--- src/rtl/x68k_ldr_pkg.sv ---
// Shared types for the HPS ioctl download -> 16-bit memory loader bridge:
// FIFO word entry, write FSM states and byte-enable codes.
package x68k_ldr_pkg;

  // Word-address field sized for the widest ioctl address (25-bit bytes).
  localparam int LDR_WADDR_W = 24;

  localparam logic [1:0] BE_LO  = 2'b01;
  localparam logic [1:0] BE_HI  = 2'b10;
  localparam logic [1:0] BE_ALL = 2'b11;

  typedef enum logic [1:0] {
    ST_IDLE = 2'd0,
    ST_REQ  = 2'd1,
    ST_GAP  = 2'd2
  } wr_state_e;

  typedef struct packed {
    logic [LDR_WADDR_W-1:0] addr;
    logic [15:0]            data;
    logic [1:0]             be;
  } ldr_word_t;

  function automatic ldr_word_t make_word(input logic [LDR_WADDR_W-1:0] waddr,
                                          input logic [15:0]            data,
                                          input logic [1:0]             be);
    ldr_word_t w;
    w.addr = waddr;
    w.data = data;
    w.be   = be;
    return w;
  endfunction

endpackage

--- src/rtl/ldr_word_fifo.sv ---
// Small synchronous FIFO of packed loader words; head is read straight from
// the storage flops, occupancy is a registered count.
module ldr_word_fifo
  import x68k_ldr_pkg::*;
#(
  parameter int DEPTH = 4
) (
  input  logic                   clk_sys,
  input  logic                   reset_n,
  input  logic                   push,
  input  ldr_word_t              din,
  input  logic                   pop,
  output ldr_word_t              dout,
  output logic [$clog2(DEPTH):0] count
);
  localparam int PW = $clog2(DEPTH);
  localparam int CW = PW + 1;

  ldr_word_t      mem [DEPTH];
  logic [PW-1:0]  wr_ptr, rd_ptr;
  logic           do_push, do_pop;

  assign do_pop  = pop && (count != '0);
  assign do_push = push && ((count != CW'(DEPTH)) || do_pop);
  assign dout    = mem[rd_ptr];

  always_ff @(posedge clk_sys) begin
    if (do_push) mem[wr_ptr] <= din;
  end

  always_ff @(posedge clk_sys or negedge reset_n) begin
    if (!reset_n) begin
      wr_ptr <= '0;
      rd_ptr <= '0;
      count  <= '0;
    end else begin
      if (do_push) wr_ptr <= wr_ptr + PW'(1);
      if (do_pop)  rd_ptr <= rd_ptr + PW'(1);
      case ({do_push, do_pop})
        2'b10:   count <= count + CW'(1);
        2'b01:   count <= count - CW'(1);
        default: count <= count;
      endcase
    end
  end

endmodule

--- src/rtl/ioctl_ldr_bridge.sv ---
// Packs HPS ioctl download bytes into big-endian 16-bit words and writes them
// to memory through a word FIFO and an ack-handshaked write FSM.
//
// state | meaning
// IDLE  | no write outstanding; pops the FIFO head when one is present
// REQ   | ldr_wr held with stable addr/data/be until ack rising edge
// GAP   | one dead cycle after the ack before the next pop
module ioctl_ldr_bridge
  import x68k_ldr_pkg::*;
#(
  parameter int ADDR_W = 20,
  parameter int DEPTH  = 4
) (
  input  logic              clk_sys,
  input  logic              reset_n,
  input  logic              ioctl_download,
  input  logic              ioctl_wr,
  input  logic [24:0]       ioctl_addr,
  input  logic [7:0]        ioctl_dout,
  output logic              ioctl_wait,
  output logic              ldr_aen,
  output logic [ADDR_W-1:0] ldr_addr,
  output logic [15:0]       ldr_wdat,
  output logic [1:0]        ldr_be,
  output logic              ldr_wr,
  input  logic              ldr_ack,
  output logic              ldr_done
);
  localparam int CW = $clog2(DEPTH) + 1;
  localparam logic [CW-1:0] WAIT_LVL = CW'(DEPTH - 1);

  logic [CW-1:0]     fifo_count;
  logic              fifo_push, fifo_pop, fifo_empty;
  ldr_word_t         push_word, head_word;

  logic              pend_vld, pend_vld_nxt;
  logic [ADDR_W-2:0] pend_addr, pend_addr_nxt;
  logic [7:0]        pend_hi, pend_hi_nxt;
  logic              dl_q, dl_ended, ack_q;
  wr_state_e         state, state_nxt;

  logic [ADDR_W-2:0] wr_waddr;
  logic              byte_ok;
  logic              unused_hi;

  assign wr_waddr   = ioctl_addr[ADDR_W-1:1];
  assign byte_ok    = ioctl_wr & ~ldr_done;
  assign fifo_empty = (fifo_count == '0);
  assign unused_hi  = ^{ioctl_addr >> ADDR_W, head_word.addr >> (ADDR_W - 1)};

  ldr_word_fifo #(.DEPTH(DEPTH)) u_fifo (
    .clk_sys (clk_sys),
    .reset_n (reset_n),
    .push    (fifo_push),
    .din     (push_word),
    .pop     (fifo_pop),
    .dout    (head_word),
    .count   (fifo_count)
  );

  // Packer: at most one push per cycle; a lone pending high byte is flushed
  // as soon as the download is low and no byte is arriving.
  always_comb begin
    fifo_push     = 1'b0;
    push_word     = '0;
    pend_vld_nxt  = pend_vld;
    pend_addr_nxt = pend_addr;
    pend_hi_nxt   = pend_hi;
    if (byte_ok && !ioctl_addr[0]) begin
      if (pend_vld) begin
        fifo_push = 1'b1;
        push_word = make_word(LDR_WADDR_W'(pend_addr), {pend_hi, 8'h00}, BE_HI);
      end
      pend_vld_nxt  = 1'b1;
      pend_addr_nxt = wr_waddr;
      pend_hi_nxt   = ioctl_dout;
    end else if (byte_ok) begin
      fifo_push = 1'b1;
      if (pend_vld && (pend_addr == wr_waddr)) begin
        push_word    = make_word(LDR_WADDR_W'(wr_waddr), {pend_hi, ioctl_dout}, BE_ALL);
        pend_vld_nxt = 1'b0;
      end else begin
        push_word = make_word(LDR_WADDR_W'(wr_waddr), {8'h00, ioctl_dout}, BE_LO);
      end
    end else if (pend_vld && !ioctl_download) begin
      fifo_push    = 1'b1;
      push_word    = make_word(LDR_WADDR_W'(pend_addr), {pend_hi, 8'h00}, BE_HI);
      pend_vld_nxt = 1'b0;
    end
  end

  always_ff @(posedge clk_sys or negedge reset_n) begin
    if (!reset_n) begin
      pend_vld  <= 1'b0;
      pend_addr <= '0;
      pend_hi   <= '0;
      dl_q      <= 1'b0;
      dl_ended  <= 1'b0;
      ack_q     <= 1'b0;
      ldr_done  <= 1'b0;
    end else begin
      pend_vld  <= pend_vld_nxt;
      pend_addr <= pend_addr_nxt;
      pend_hi   <= pend_hi_nxt;
      dl_q      <= ioctl_download;
      ack_q     <= ldr_ack;
      if (ioctl_download && !dl_q) begin
        dl_ended <= 1'b0;
        ldr_done <= 1'b0;
      end else begin
        if (dl_q && !ioctl_download) dl_ended <= 1'b1;
        if (dl_ended && !ioctl_download && !pend_vld && fifo_empty && (state == ST_IDLE))
          ldr_done <= 1'b1;
      end
    end
  end

  always_comb begin
    state_nxt = state;
    fifo_pop  = 1'b0;
    unique case (state)
      ST_IDLE: if (!fifo_empty) begin
        fifo_pop  = 1'b1;
        state_nxt = ST_REQ;
      end
      ST_REQ:  if (ldr_ack && !ack_q) state_nxt = ST_GAP;
      ST_GAP:  state_nxt = ST_IDLE;
      default: state_nxt = ST_IDLE;
    endcase
  end

  always_ff @(posedge clk_sys or negedge reset_n) begin
    if (!reset_n) begin
      state    <= ST_IDLE;
      ldr_addr <= '0;
      ldr_wdat <= '0;
      ldr_be   <= '0;
    end else begin
      state <= state_nxt;
      if (fifo_pop) begin
        ldr_addr <= {head_word.addr[ADDR_W-2:0], 1'b0};
        ldr_wdat <= head_word.data;
        ldr_be   <= head_word.be;
      end
    end
  end

  assign ldr_wr     = (state == ST_REQ);
  assign ioctl_wait = (fifo_count >= WAIT_LVL);
  assign ldr_aen    = (ioctl_download | pend_vld | ~fifo_empty | (state != ST_IDLE)) & ~ldr_done;

endmodule

--- config.mk ---
export PLATFORM = asap7
export DESIGN_NAME = ioctl_ldr_bridge
export DESIGN_NICKNAME = d
export VERILOG_FILES = /design/src/rtl/x68k_ldr_pkg.sv /design/src/rtl/ldr_word_fifo.sv /design/src/rtl/ioctl_ldr_bridge.sv
export SDC_FILE = /design/constraint.sdc
export NUM_CORES = 1
export LEC_CHECK = 0
export BUFFER_PORTS_ARGS = -buffer_cell BUFx2_ASAP7_75t_R
export CORE_AREA = 1 1 26.6 20.5
export CORNER = BC
export CTS_BUF_LIST = BUFx16f_ASAP7_75t_R
export CTS_CLUSTER_DIAMETER = 5
export DETAILED_ROUTE_END_ITERATION = 10
export DIE_AREA = 0 0 27.6 21.5
export GPL_TIMING_DRIVEN = 0
export SYNTH_ARGS = -nofsm -noshare
export SYNTH_HDL_FRONTEND = slang
export SYNTH_HIERARCHICAL = 1
export SYNTH_MINIMUM_KEEP_SIZE = 0
export SYNTH_SLANG_ARGS = --single-unit
--- constraint.sdc ---
# times in ps, capacitances in fF
create_clock -name clk_sys -period 480 [get_ports clk_sys]
set_input_delay 96 -clock clk_sys [delete_from_list [all_inputs] [get_ports clk_sys]]
set_output_delay 96 -clock clk_sys [all_outputs]
set_load 10 [all_outputs]
==> results of run 1 <==
==> sequential cells by signal, summed over array words and instances, names as in the netlist <==
signal and count:
u_fifo/rd_ptr 2, pend_hi 8, u_fifo/wr_ptr 2, u_fifo/count 3
ldr_done 1, u_fifo/mem 148, ldr_wdat 16, ldr_be 2
ldr_addr 19, pend_addr 19, dl_q 1, ack_q 1
pend_vld 1, dl_ended 1, state 2
==> power by group through the flow <==
stage	combinational (mW)	clock [mW]	sequential, mW
2_1_floorplan	1.61	0	1.41
3_5_place_dp	1.87	0	1.43
4_1_cts	1.87	1.10	1.41
3_3_place_gp	1.85	0	1.42
6_report	1.86	1.09	1.41
5_1_grt	1.95	1.13	1.42
==> how the worst min path moves through the flow <==
| stage | startpoint | end |
|---|---|---|
| after floorplan | dl_q$_DFF_PN0_ | ldr_done$_DFFE_PN0P_ |
| after global placement | dl_q$_DFF_PN0_ | ldr_done$_DFFE_PN0P_ |
| after detailed placement | dl_q$_DFF_PN0_ | ldr_done$_DFFE_PN0P_ |
| after CTS | ldr_ack | ack_q$_DFF_PN0_ |
| after global routing | ldr_ack | ack_q$_DFF_PN0_ |
| final | ldr_ack | ack_q$_DFF_PN0_ |
==> worst reg2reg max path, stage by stage (launching register included) <==
cell,delay [ps]
DFFASRHQNx1_ASAP7_75t_R,52
INVx1_ASAP7_75t_R,23
OR3x2_ASAP7_75t_R,32
NAND3x2_ASAP7_75t_R,19
INVx3_ASAP7_75t_R,11
BUFx3_ASAP7_75t_R,24
OR2x2_ASAP7_75t_R,31
OA211x2_ASAP7_75t_R,26
BUFx6f_ASAP7_75t_R,16
AND2x4_ASAP7_75t_R,18
BUFx6f_ASAP7_75t_R,17
AO21x2_ASAP7_75t_R,23
==> cell type report <==
class | count | area [sq um] | area share (%)
clock buffers | 36 | 11.5 | 6.18
multi-input cells | 731 | 71.8 | 38.4
repair buffers | 75 | 5.96 | 3.19
inverters | 120 | 5.29 | 2.83
clock inverters | 21 | 2.62 | 1.40
tie cells | 79 | 3.46 | 1.85
flip-flops and latches | 226 | 72.7 | 38.9
well taps | 178 | 5.19 | 2.78
plain buffers | 92 | 8.30 | 4.44
==> through the flow <==
step / worst slack [ps] / total power [mW] / area (sq um)
after floorplan: 169 / 3.02 / 162
after global placement: 128 / 3.28 / 172
after detailed placement: 127 / 3.29 / 172
after CTS: 134 / 4.38 / 186
after global routing: 129 / 4.50 / 187
final: 138 / 4.36 / 187
==> metal layers <==
layer	routed length (microns)	vias to the layer above	GRT usage, %
M7	0	-	0
M4	300	97	1.75
M2	1630	5888	19.2
M5	134	0	1.73
M1	-	4183	-
M6	0	0	0
M3	1520	547	12.9
==> qor_table.md, run 1 <==
| Stage | Metric | Reported |
|:---|:---|:---|
| critical path | Logic depth of the worst path, buffers included | 5 |
| final layout | Number of nets in the layout | 1394 |
| sta | Tcrit/Tclk final | 71.2% |
| critical path | Highest cell delay on the worst timing path | 52 ps |
| route | Remaining routing DRC violations | 0 |
| final layout | Ratio of cells with drive above 1 in the final layout | 33.8% |
| clocking | Total of hold buffers inserted after clock tree synthesis | 0 |
| global route | Wire length of the first global-routing pass | 5490 microns |
| die | DIE AREA | 593 sq um |
| yosys | Avg Synthesized Cell Area | 0.135 sq um |
| clocking | CTS tree | done |
| power and ir drop | Switching portion of total power | 36.6% |
| power and ir drop | Maximum ir drop on the vdd rail | 6.84 mV |
| clocking | Depth of the CTS H-tree | 1 |
| die | Initial core utilization | 32.3% |
| critical path | Endpoint required time on the critical path | 384 ps |
| placed design | Sum of net half-perimeters after detailed placement | 2660 microns |
| sta | Pin slew with the least headroom to its limit | 113 ps |
| die | Placement Rows | 71 |
| clocking | Worst-path clk slew | 9 ps |
| final layout | Filler cells | 2355 |
| placed design | Final weighted congestion in routability-driven placement | 0.560 |
| critical path | Buffers & Inverters on Critical Path | 2 |
| final layout | Most frequent standard cell in the layout excluding fill and tap cells | AO21x1_ASAP7_75t_R |
| sta | Final critical-path required period | 342 ps |
| sta | Final setup TNS | 0 ps |
| critical path | WP data arrival | 246 ps |
| critical path | Cell depth of the worst flop-to-flop path | 11 |
| critical path | Crit. Startpoint | u_fifo/count[1]$_DFFE_PN0P_ |
| final layout | Area growth from synthesis to layout | 18.1% |
| final layout | Antenna Diode Count | 0 |
| sta | Post-route clock skew | 7.22 ps |
| critical path | Library cell contributing the largest single delay on the critical path | DFFASRHQNx1_ASAP7_75t_R |
| power and ir drop | Net switching power | 1.59 mW |
| global route | Total global routing overflow | 0 |
| critical path | Largest delay share family, worst path | simple AND/OR/NAND/NOR gates |
| global route | Total track usage | 7.25% |
| route | Total Wirelength | 3580 microns |
| clocking | Clock sink total | 226 |
| route | Number of search-and-repair iterations in the first detailed-routing pass | 6 |
| yosys | Yosys warns | 33 |
| job | Max-cap violation count | 0 |
| clocking | Maximum root-to-sink buffer count | 3 |
| placed design | Buffers on Ports | 73 |
| yosys | Synthesized instance count | 1172 |
| power and ir drop | Combinational Power Share | 42.7% |
| sta | Final-report setup violation count | 0 |
| power and ir drop | Part of the power in registers | 32.3% |
| sta | Headroom to the max-slew limit | 64.8% |
| final layout | Post-Layout Cell Count | 1558 |
| worst hold path | HP Class | in -> reg |
| power and ir drop | Cell Int Power | 2.77 mW |
| critical path | Critical Path Start Type | flop |
| power and ir drop | Static power due to leakage | 110 nW |
| route | Overall via count from detail_route | 10700 |
| sta | RSZ-0062 raised after global routing | false |
| die | Die height | 21.5 microns |
| die | Core Region | 490 sq um |
| clocking | Root buffer cell | BUFx16f_ASAP7_75t_R |
| route | Count of nets left with antenna violations after detail routing | 0 |
| global route | Vias in the first global route | 9911 |
| critical path | Startpoint-to-endpoint class of the critical path | reg -> out |
| sta | Highest achievable clock rate | 2930 MHz |
| critical path | Reg2reg end | u_fifo/mem[1][16]$_DFFE_PP_ |
| sta | Final-layout worst hold slack | 38.4 ps |
| critical path | Critical path peak fanout | 6 |
| route | Per-cell via count in the routed design | 6.88 |
| critical path | Cells traversed along the worst timing path | INVx1, OR3x2, OR5x1, AND2x2, BUFx2 |
| critical path | Launch point of the worst reg-to-reg path | u_fifo/count[1]$_DFFE_PN0P_ |
| route | Routed wire per std cell | 2.30 microns |
| clocking | Cells resized by post-CTS repair | 0 |
| yosys | Post-synthesis instance area | 158 sq um |
| die | Die span in x | 27.6 microns |
| clocking | Clock latency at the later pin of the worst-skew pair | 62 ps |
| final layout | Core occupancy in the finished layout | 38.2% |
| power and ir drop | Clock power frac | 25.0% |
| critical path | Capture point of the worst path | ldr_aen |
| die | I/O pin count | 80 |
| critical path | Critical Path End Type | primary output |
| final layout | Most frequent cells in the layout | 204 x AO21x1_ASAP7_75t_R, 148 x DFFHQNx1_ASAP7_75t_R, 126 x BUFx2_ASAP7_75t_R |
| critical path | Reg-to-reg setup timing slack | 181 ps |
| clocking | Setup Fix Bufs, Post-CTS | 0 |
| sta | Count of pins over their slew limit | 0 |
| clocking | CTS Buf Count | 31 |
| placed design | Placed instance count | 1499 |
| global route | Pin count of the biggest net entering global routing | 79 |
| outcome | Outcome | finished clean |
| power and ir drop | Pwr Density | 23300 nW/um^2 |
| sta | Final count of hold timing violations | 0 |
| route | Detailed Route Iter0 Violations | 206 |
| worst hold path | Hold Path Stages | 1 |
Note: power is estimated with default switching activity, not from simulation.
==> run 2: changes to the inputs <==
- ABC_AREA: unset -> 1
- clock period: 480 -> 274 ps (I/O delays scaled with it)
==> qor_table.md, run 2 <==
| Stage | Metric | Reported | Change |
|:---|:---|:---|:---|
| die | DIE AREA | 593 sq um | unchanged |
| critical path | Reg2reg end | u_fifo/mem[3][5]$_DFFE_PP_ |  |
| sta | Headroom to the max-slew limit | 74.8% | +9.9 points |
| final layout | Flip-flop count of the largest register, all copies and words added | 148 | unchanged |
| outcome | Outcome | finished, violations left |  |
| yosys | Post-synthesis instance area | 158 sq um | +0.12% |
| placed design | Buffers on Ports | 73 | unchanged |
| die | Initial core utilization | 32.4% | +0.039 points |
| critical path | Reg-to-reg setup timing slack | -0.1 ps | -181 ps |
| sta | Worst path setup slack after routing | -0.145 ps | -139 ps |
| die | Die height | 21.5 microns | unchanged |
| final layout | Antenna Diode Count | 0 | unchanged |
| power and ir drop | Pwr Density | 45300 nW/um^2 | +94% |
| die | Die span in x | 27.6 microns | unchanged |
| critical path | Capture point of the worst path | u_fifo/mem[3][5]$_DFFE_PP_ |  |
| power and ir drop | Cell Int Power | 5.51 mW | +99% |
| placed design | Placed instance area | 174 sq um | +1.0% |
| route | Total Wirelength | 3780 microns | +5.5% |
| sta | Final-layout worst hold slack | 8.16 ps | -30.3 ps |
| global route | Most congested layer reported by global routing | M2 |  |
| die | Placement Rows | 71 | unchanged |
| clocking | Depth of the CTS H-tree | 1 | unchanged |
| route | Overall via count from detail_route | 11000 | +2.4% |
| route | Routed wire per std cell | 2.38 microns | +3.6% |
| critical path | WP data arrival | 323 ps | +78 ps |
| power and ir drop | Net switching power | 3.25 mW | +100% |
| route | Number of search-and-repair iterations in the first detailed-routing pass | 4 | -2 |
| final layout | Final standard cell area without fillers | 193 sq um | +3.4% |
| global route | Wire length of the first global-routing pass | 5590 microns | +1.7% |
| critical path | Cells traversed along the worst timing path | BUFx6f, NAND2x2, NOR2x2, AND2x4, NOR2x2, INVx4, AO21x2, INVx3, AOI21x1, BUFx6f, NAND2x2, BUFx12f, BUFx12f, OA21x2 |  |
| job | Max-cap violation count | 0 | unchanged |
| global route | Total global routing overflow | 0 | unchanged |
| critical path | Cell depth of the worst flop-to-flop path | 14 | +3 |
| critical path | Critical Path Start Type | flop |  |
| sta | Highest achievable clock rate | 3650 MHz |  |
| critical path | Highest cell delay on the worst timing path | 41 ps | -11 ps |
| critical path | Library cell contributing the largest single delay on the critical path | DFFASRHQNx1_ASAP7_75t_R |  |
| critical path | Launch point of the worst reg-to-reg path | ldr_done$_DFFE_PN0P_ |  |
| power and ir drop | Clock power frac | 19.4% | -5.6 points |
| final layout | Number of nets in the layout | 1425 | +2.2% |
| critical path | Startpoint-to-endpoint class of the critical path | reg -> reg |  |
| clocking | Clock latency at the later pin of the worst-skew pair | 62 ps | about the same |
| final layout | Register containing the most flip-flops in the final layout | u_fifo/mem |  |
| global route | Global Route M2 Usage | 20.5% | +1.3 points |
| clocking | CTS Buf Count | 28 | -9.7% |
| sta | Pin slew with the least headroom to its limit | 80.7 ps | -31.8 ps |
| final layout | Area growth from synthesis to layout | 22.0% |  |
| sta | Final setup TNS | -0.145 ps | -0.145 ps |
| outcome | Failing checks | setup timing |  |
| sta | Post-route clock skew | 7.52 ps | +0.301 ps |
| global route | Routing usage on M4 | 1.80% | +0.045 points |
| power and ir drop | Combinational Power Share | 48.4% | +5.7 points |
| worst hold path | HP Class | in -> reg |  |
| power and ir drop | Switching portion of total power | 37.1% | +0.54 points |
| final layout | Ratio of cells with drive above 1 in the final layout | 32.4% | -1.4 points |
| sta | Count of pins over their slew limit | 0 | unchanged |
| sta | RSZ-0062 raised after global routing | true |  |
| route | Count of nets left with antenna violations after detail routing | 0 | unchanged |
| global route | Pin count of the biggest net entering global routing | 79 | unchanged |
| clocking | Root buffer cell | BUFx16f_ASAP7_75t_R |  |
| power and ir drop | Final Total Pwr | 8.75 mW | +100% |
| critical path | Endpoint required time on the critical path | 323 ps | -61 ps |
| yosys | Avg Synthesized Cell Area | 0.135 sq um | +0.12% |
| clocking | Maximum root-to-sink buffer count | 3 | unchanged |
| placed design | Sum of net half-perimeters after detailed placement | 2640 microns | -0.74% |
| clocking | Worst-path clk slew | 9 ps | about the same |
| yosys | Yosys warns | 33 | unchanged |
| global route | Total track usage | 7.49% | +0.24 points |
| global route | M3 track demand over resource in global routing | 12.8% | -0.045 points |
| route | Remaining routing DRC violations | 0 | unchanged |
| final layout | Most frequent cells in the layout | 217 x AO21x1_ASAP7_75t_R, 197 x NAND2x1_ASAP7_75t_R, 150 x OA21x2_ASAP7_75t_R |  |
| critical path | Crit. Startpoint | ldr_done$_DFFE_PN0P_ |  |
| critical path | Critical Path End Type | flop |  |
| power and ir drop | Part of the power in registers | 32.1% | -0.2 points |
| route | Per-cell via count in the routed design | 6.92 | +0.57% |
| yosys | Synthesized instance count | 1172 | unchanged |
| power and ir drop | Maximum ir drop on the vdd rail | 12.0 mV | +75% |
| sta | Final count of hold timing violations | 0 | unchanged |
| sta | Final-report setup violation count | 1 | +1 |
| clocking | Clock sink total | 226 | unchanged |
| sta | Final critical-path required period | 274 ps |  |
| final layout | Biggest registers after layout | u_fifo/mem x148, ldr_addr x19, pend_addr x19 |  |
| route | Detailed Route Iter0 Violations | 265 | +29% |
| sta | Tcrit/Tclk final | 100% |  |
| power and ir drop | Static power due to leakage | 117 nW | +6.2% |
| final layout | Most frequent standard cell in the layout excluding fill and tap cells | AO21x1_ASAP7_75t_R |  |
| placed design | Final weighted congestion in routability-driven placement | 0.565 | +0.79% |
| global route | Vias in the first global route | 9775 | -1.4% |
| critical path | Critical path peak fanout | 10 | +4 |
| die | Core Region | 490 sq um | unchanged |
| die | I/O pin count | 80 | unchanged |
| clocking | CTS tree | done |  |
-- run 2: worst max-delay path, delay by kind of cell (launching register included) --
kind,cells,cell delay [ps]
buffers and inverters,6,85
and+or+nand+nor,5,71
AOI/OAI and AO/OA,3,50
DFF,1,41
-- run 2: worst min path at each step --
stage | to | slack, ps | cells after the start | start
floorplan | ldr_done$_DFFE_PN0P_ | 36 | 1 | dl_ended$_DFFE_PN0P_
global placement | ldr_done$_DFFE_PN0P_ | 37 | 1 | dl_ended$_DFFE_PN0P_
detailed placement | ldr_done$_DFFE_PN0P_ | 38 | 1 | dl_ended$_DFFE_PN0P_
CTS | pend_addr[7]$_DFFE_PN0P_ | 3 | 2 | ioctl_addr[8]
global route | pend_hi[2]$_DFFE_PN0P_ | 7 | 2 | ioctl_dout[2]
finish | pend_hi[2]$_DFFE_PN0P_ | 8 | 2 | ioctl_dout[2]
-- run 2: cell type report --
| type | instances | area, sq um |
|---|---|---|
| timing repair buffer | 113 | 10.2 |
| clock buffer | 31 | 9.94 |
| buffer | 82 | 10.4 |
| clock inverter | 21 | 1.88 |
| tap | 178 | 5.19 |
| multi-input combinational | 777 | 75.8 |
| fill | 2421 | 296 |
| sequential | 226 | 72.7 |
| inverter | 80 | 3.63 |
| tie | 79 | 3.46 |
-- run 2: through the flow --
stage               util [%]  std cells  worst slack, ps
finish                  39.5       1587           -0.145
global placement        35.5       1499            -89.8
CTS                     38.4       1568           0.0540
detailed placement      35.5       1499            -91.4
global route            39.5       1587            -8.28
floorplan                  -       1248            -32.4
-- run 2: metal layers --
metal  wire (microns)  share of wire, %
M7                  0                 0
M3               1560                41
M6                  0                 0
M2               1790                47
M5                122               3.2
M4                310               8.2
-- run 2: power by group through the flow --
stage | registers (mW) | logic (mW) | clock network, mW
after global placement | 2.83 | 3.97 | 0
after CTS | 2.80 | 4.11 | 1.71
after global routing | 2.85 | 4.42 | 1.76
after detailed placement | 2.83 | 3.99 | 0
final | 2.81 | 4.24 | 1.70
after floorplan | 2.79 | 3.49 | 0
-- run 2: what timing repair did --
item / 4_1_cts / 5_1_grt
resized for setup: 20 / 55
setup buffers: 17 / 7
endpoints found under the hold margin: 2 / 1
pin swaps: 7 / 7
gates cloned: 1 / 10
setup endpoints to repair: 156 / 150
hold buffers: 2 / 1
==> run 3: changes to the inputs <==
- ABC_AREA: 1 -> unset
==> qor_table.md, run 3 (synthesized netlist as in run 1, its figures left out) <==
| Stage | Metric | Reported | Change |
|:---|:---|:---|:---|
| final layout | Filler cells | 2355 | -2.7% |
| sta | Final critical-path required period | 266 ps | -8.43 ps |
| final layout | Core occupancy in the finished layout | 38.3% | -1.2 points |
| sta | Tcrit/Tclk final | 97.0% | -3.1 points |
| global route | Wire length of the first global-routing pass | 5510 microns | -1.5% |
| final layout | Antenna Diode Count | 0 | unchanged |
| die | Die span in x | 27.6 microns | unchanged |
| power and ir drop | Maximum ir drop on the vdd rail | 12.5 mV | +4.5% |
| final layout | Ratio of cells with drive above 1 in the final layout | 34.2% | +1.9 points |
| final layout | Number of nets in the layout | 1399 | -1.8% |
| die | Placement Rows | 71 | unchanged |
| final layout | Area of the multi-input gates | 71.8 sq um | -5.2% |
| clocking | Worst-path clk slew | 9 ps | about the same |
| global route | Total global routing overflow | 0 | unchanged |
| sta | Final count of hold timing violations | 0 | unchanged |
| clocking | CTS tree | done |  |
| final layout | Biggest registers after layout | u_fifo/mem x148, ldr_addr x19, pend_addr x19 |  |
| critical path | WP data arrival | 211 ps | -112 ps |
| placed design | Placed instance area | 172 sq um | -1.0% |
| power and ir drop | Final Total Pwr | 7.66 mW | -13% |
| outcome | Outcome | finished clean |  |
| final layout | Register containing the most flip-flops in the final layout | u_fifo/mem |  |
| die | I/O pin count | 80 | unchanged |
| sta | Count of pins over their slew limit | 0 | unchanged |
| route | Number of search-and-repair iterations in the first detailed-routing pass | 4 | unchanged |
| route | Detailed Route Iter0 Violations | 223 | -16% |
| sta | Final-report setup violation count | 0 | -1 |
| placed design | Buffers on Ports | 73 | unchanged |
| sta | Worst path setup slack after routing | 8.29 ps | +8.43 ps |
| placed design | Final weighted congestion in routability-driven placement | 0.560 | -0.78% |
| route | Routed wire per std cell | 2.30 microns | -3.5% |
| critical path | Critical path peak fanout | 5 | -5 |
| critical path | Critical Path End Type | primary output |  |
| sta | Headroom to the max-slew limit | 65.3% | -9.5 points |
| clocking | Depth of the CTS H-tree | 1 | unchanged |
| critical path | Reg-to-reg setup timing slack | 8 ps | +8 ps |
| sta | Pin slew with the least headroom to its limit | 111 ps | +30.4 ps |
| global route | Vias in the first global route | 9939 | +1.7% |
| critical path | Startpoint-to-endpoint class of the critical path | reg -> out |  |
| global route | Total track usage | 7.27% | -0.22 points |
| job | Max-cap violation count | 0 | unchanged |
| sta | Highest achievable clock rate | 3760 MHz | +3.2% |
| route | Overall via count from detail_route | 10700 | -2.5% |
| power and ir drop | Pwr Density | 40800 nW/um^2 | -9.8% |
| final layout | Sequential Area | 72.7 sq um | unchanged |
| route | Total Wirelength | 3590 microns | -5.0% |
| die | Core Region | 490 sq um | unchanged |
| worst hold path | HP Class | in -> reg |  |
| critical path | Endpoint required time on the critical path | 219 ps | -104 ps |
| final layout | Most frequent standard cell in the layout excluding fill and tap cells | AO21x1_ASAP7_75t_R |  |
| placed design | Post-Place Setup Slack | -37.9 ps | +53.5 ps |
| final layout | Most frequent cells in the layout | 204 x AO21x1_ASAP7_75t_R, 148 x DFFHQNx1_ASAP7_75t_R, 124 x BUFx2_ASAP7_75t_R |  |
| clocking | Root buffer cell | BUFx16f_ASAP7_75t_R |  |
| die | Initial core utilization | 32.3% | -0.039 points |
| power and ir drop | Static power due to leakage | 111 nW | -5.2% |
| clocking | CTS Buf Count | 31 | +11% |
| global route | Pin count of the biggest net entering global routing | 79 | unchanged |
| critical path | Critical Path Start Type | flop |  |
| route | Remaining routing DRC violations | 0 | unchanged |
| route | Count of nets left with antenna violations after detail routing | 0 | unchanged |
| sta | RSZ-0062 raised after global routing | false |  |
| die | DIE AREA | 593 sq um | unchanged |
| clocking | Maximum root-to-sink buffer count | 3 | unchanged |
| final layout | Area growth from synthesis to layout | 18.5% |  |
| clocking | Clock sink total | 226 | unchanged |
| final layout | Flip-flop count of the largest register, all copies and words added | 148 | unchanged |
| placed design | Sum of net half-perimeters after detailed placement | 2660 microns | +0.74% |
| final layout | Final standard cell area without fillers | 188 sq um | -3.0% |
| sta | Post-route clock skew | 7.45 ps | -0.0719 ps |
| clocking | Clock latency at the later pin of the worst-skew pair | 61 ps | about the same |
| die | Die height | 21.5 microns | unchanged |
| route | Per-cell via count in the routed design | 6.85 | -1.0% |
[run 3: routing by layer]
metal	track usage, %	routed length [microns]
M5	1.72	133
M7	0	0
M6	0	0
M4	1.73	298
M3	13.0	1540
M2	19.2	1620
[run 3: power breakdown]
group          internal [mW]  switching [mW]  total [mW]  leakage, nW
registers               2.11           0.356        2.46         32.7
clock network           1.24           0.668        1.90         13.1
logic                   1.52            1.77        3.29         65.4
total                   4.86            2.80        7.66          111
[run 3: timing repair]
action	4_1_cts	5_1_grt
pin swaps	2	1
cloned	0	0
resized for setup	7	2
hold buffers	2	0
hold endpoints to repair	2	0
endpoints found under the setup margin	149	12
setup buffers	6	0
[run 3: worst max-delay path: stages (launching register included)]
cell	delay (ps)
DFFASRHQNx1_ASAP7_75t_R	45
INVx2_ASAP7_75t_R	11
OR3x2_ASAP7_75t_R	29
OR5x1_ASAP7_75t_R	31
AND2x2_ASAP7_75t_R	18
BUFx6f_ASAP7_75t_R	16
[run 3: cell type report]
type / count / share of cell area [%]
timing repair buffer: 83 / 3.58
clock inverter: 21 / 1.40
multi-input combinational: 731 / 38.3
buffer: 89 / 4.32
tie: 79 / 1.84
sequential: 226 / 38.8
inverter: 120 / 2.85
clock buffer: 36 / 6.16
tap: 178 / 2.77
[run 3: stage by stage]
| stage | hold slack (ps) | setup TNS [ps] | cells |
|---|---|---|---|
| after detailed placement | 39.4 | -3472 | 1499 |
| after global routing | 6.08 | 0 | 1563 |
| after global placement | 38.3 | -3271 | 1499 |
| after CTS | 5.34 | 0 | 1561 |
| after floorplan | 37.3 | 0 | 1248 |
| final | 9.20 | 0 | 1563 |
[run 3: final timing paths]
kind,start,to,cells after the start
worst max register to register,ldr_done$_DFFE_PN0P_,u_fifo/mem[3][24]$_DFFE_PP_,10
min in group asynchronous,reset_n,pend_addr[13]$_DFFE_PN0P_,1
worst max-delay path,u_fifo/count[2]$_DFFE_PN0P_,ldr_aen,5
max in group asynchronous,reset_n,ldr_be[1]$_DFFE_PN0P_,2
worst min-delay path,ldr_ack,ack_q$_DFF_PN0_,2
worst min register to register,dl_q$_DFF_PN0_,ldr_done$_DFFE_PN0P_,1
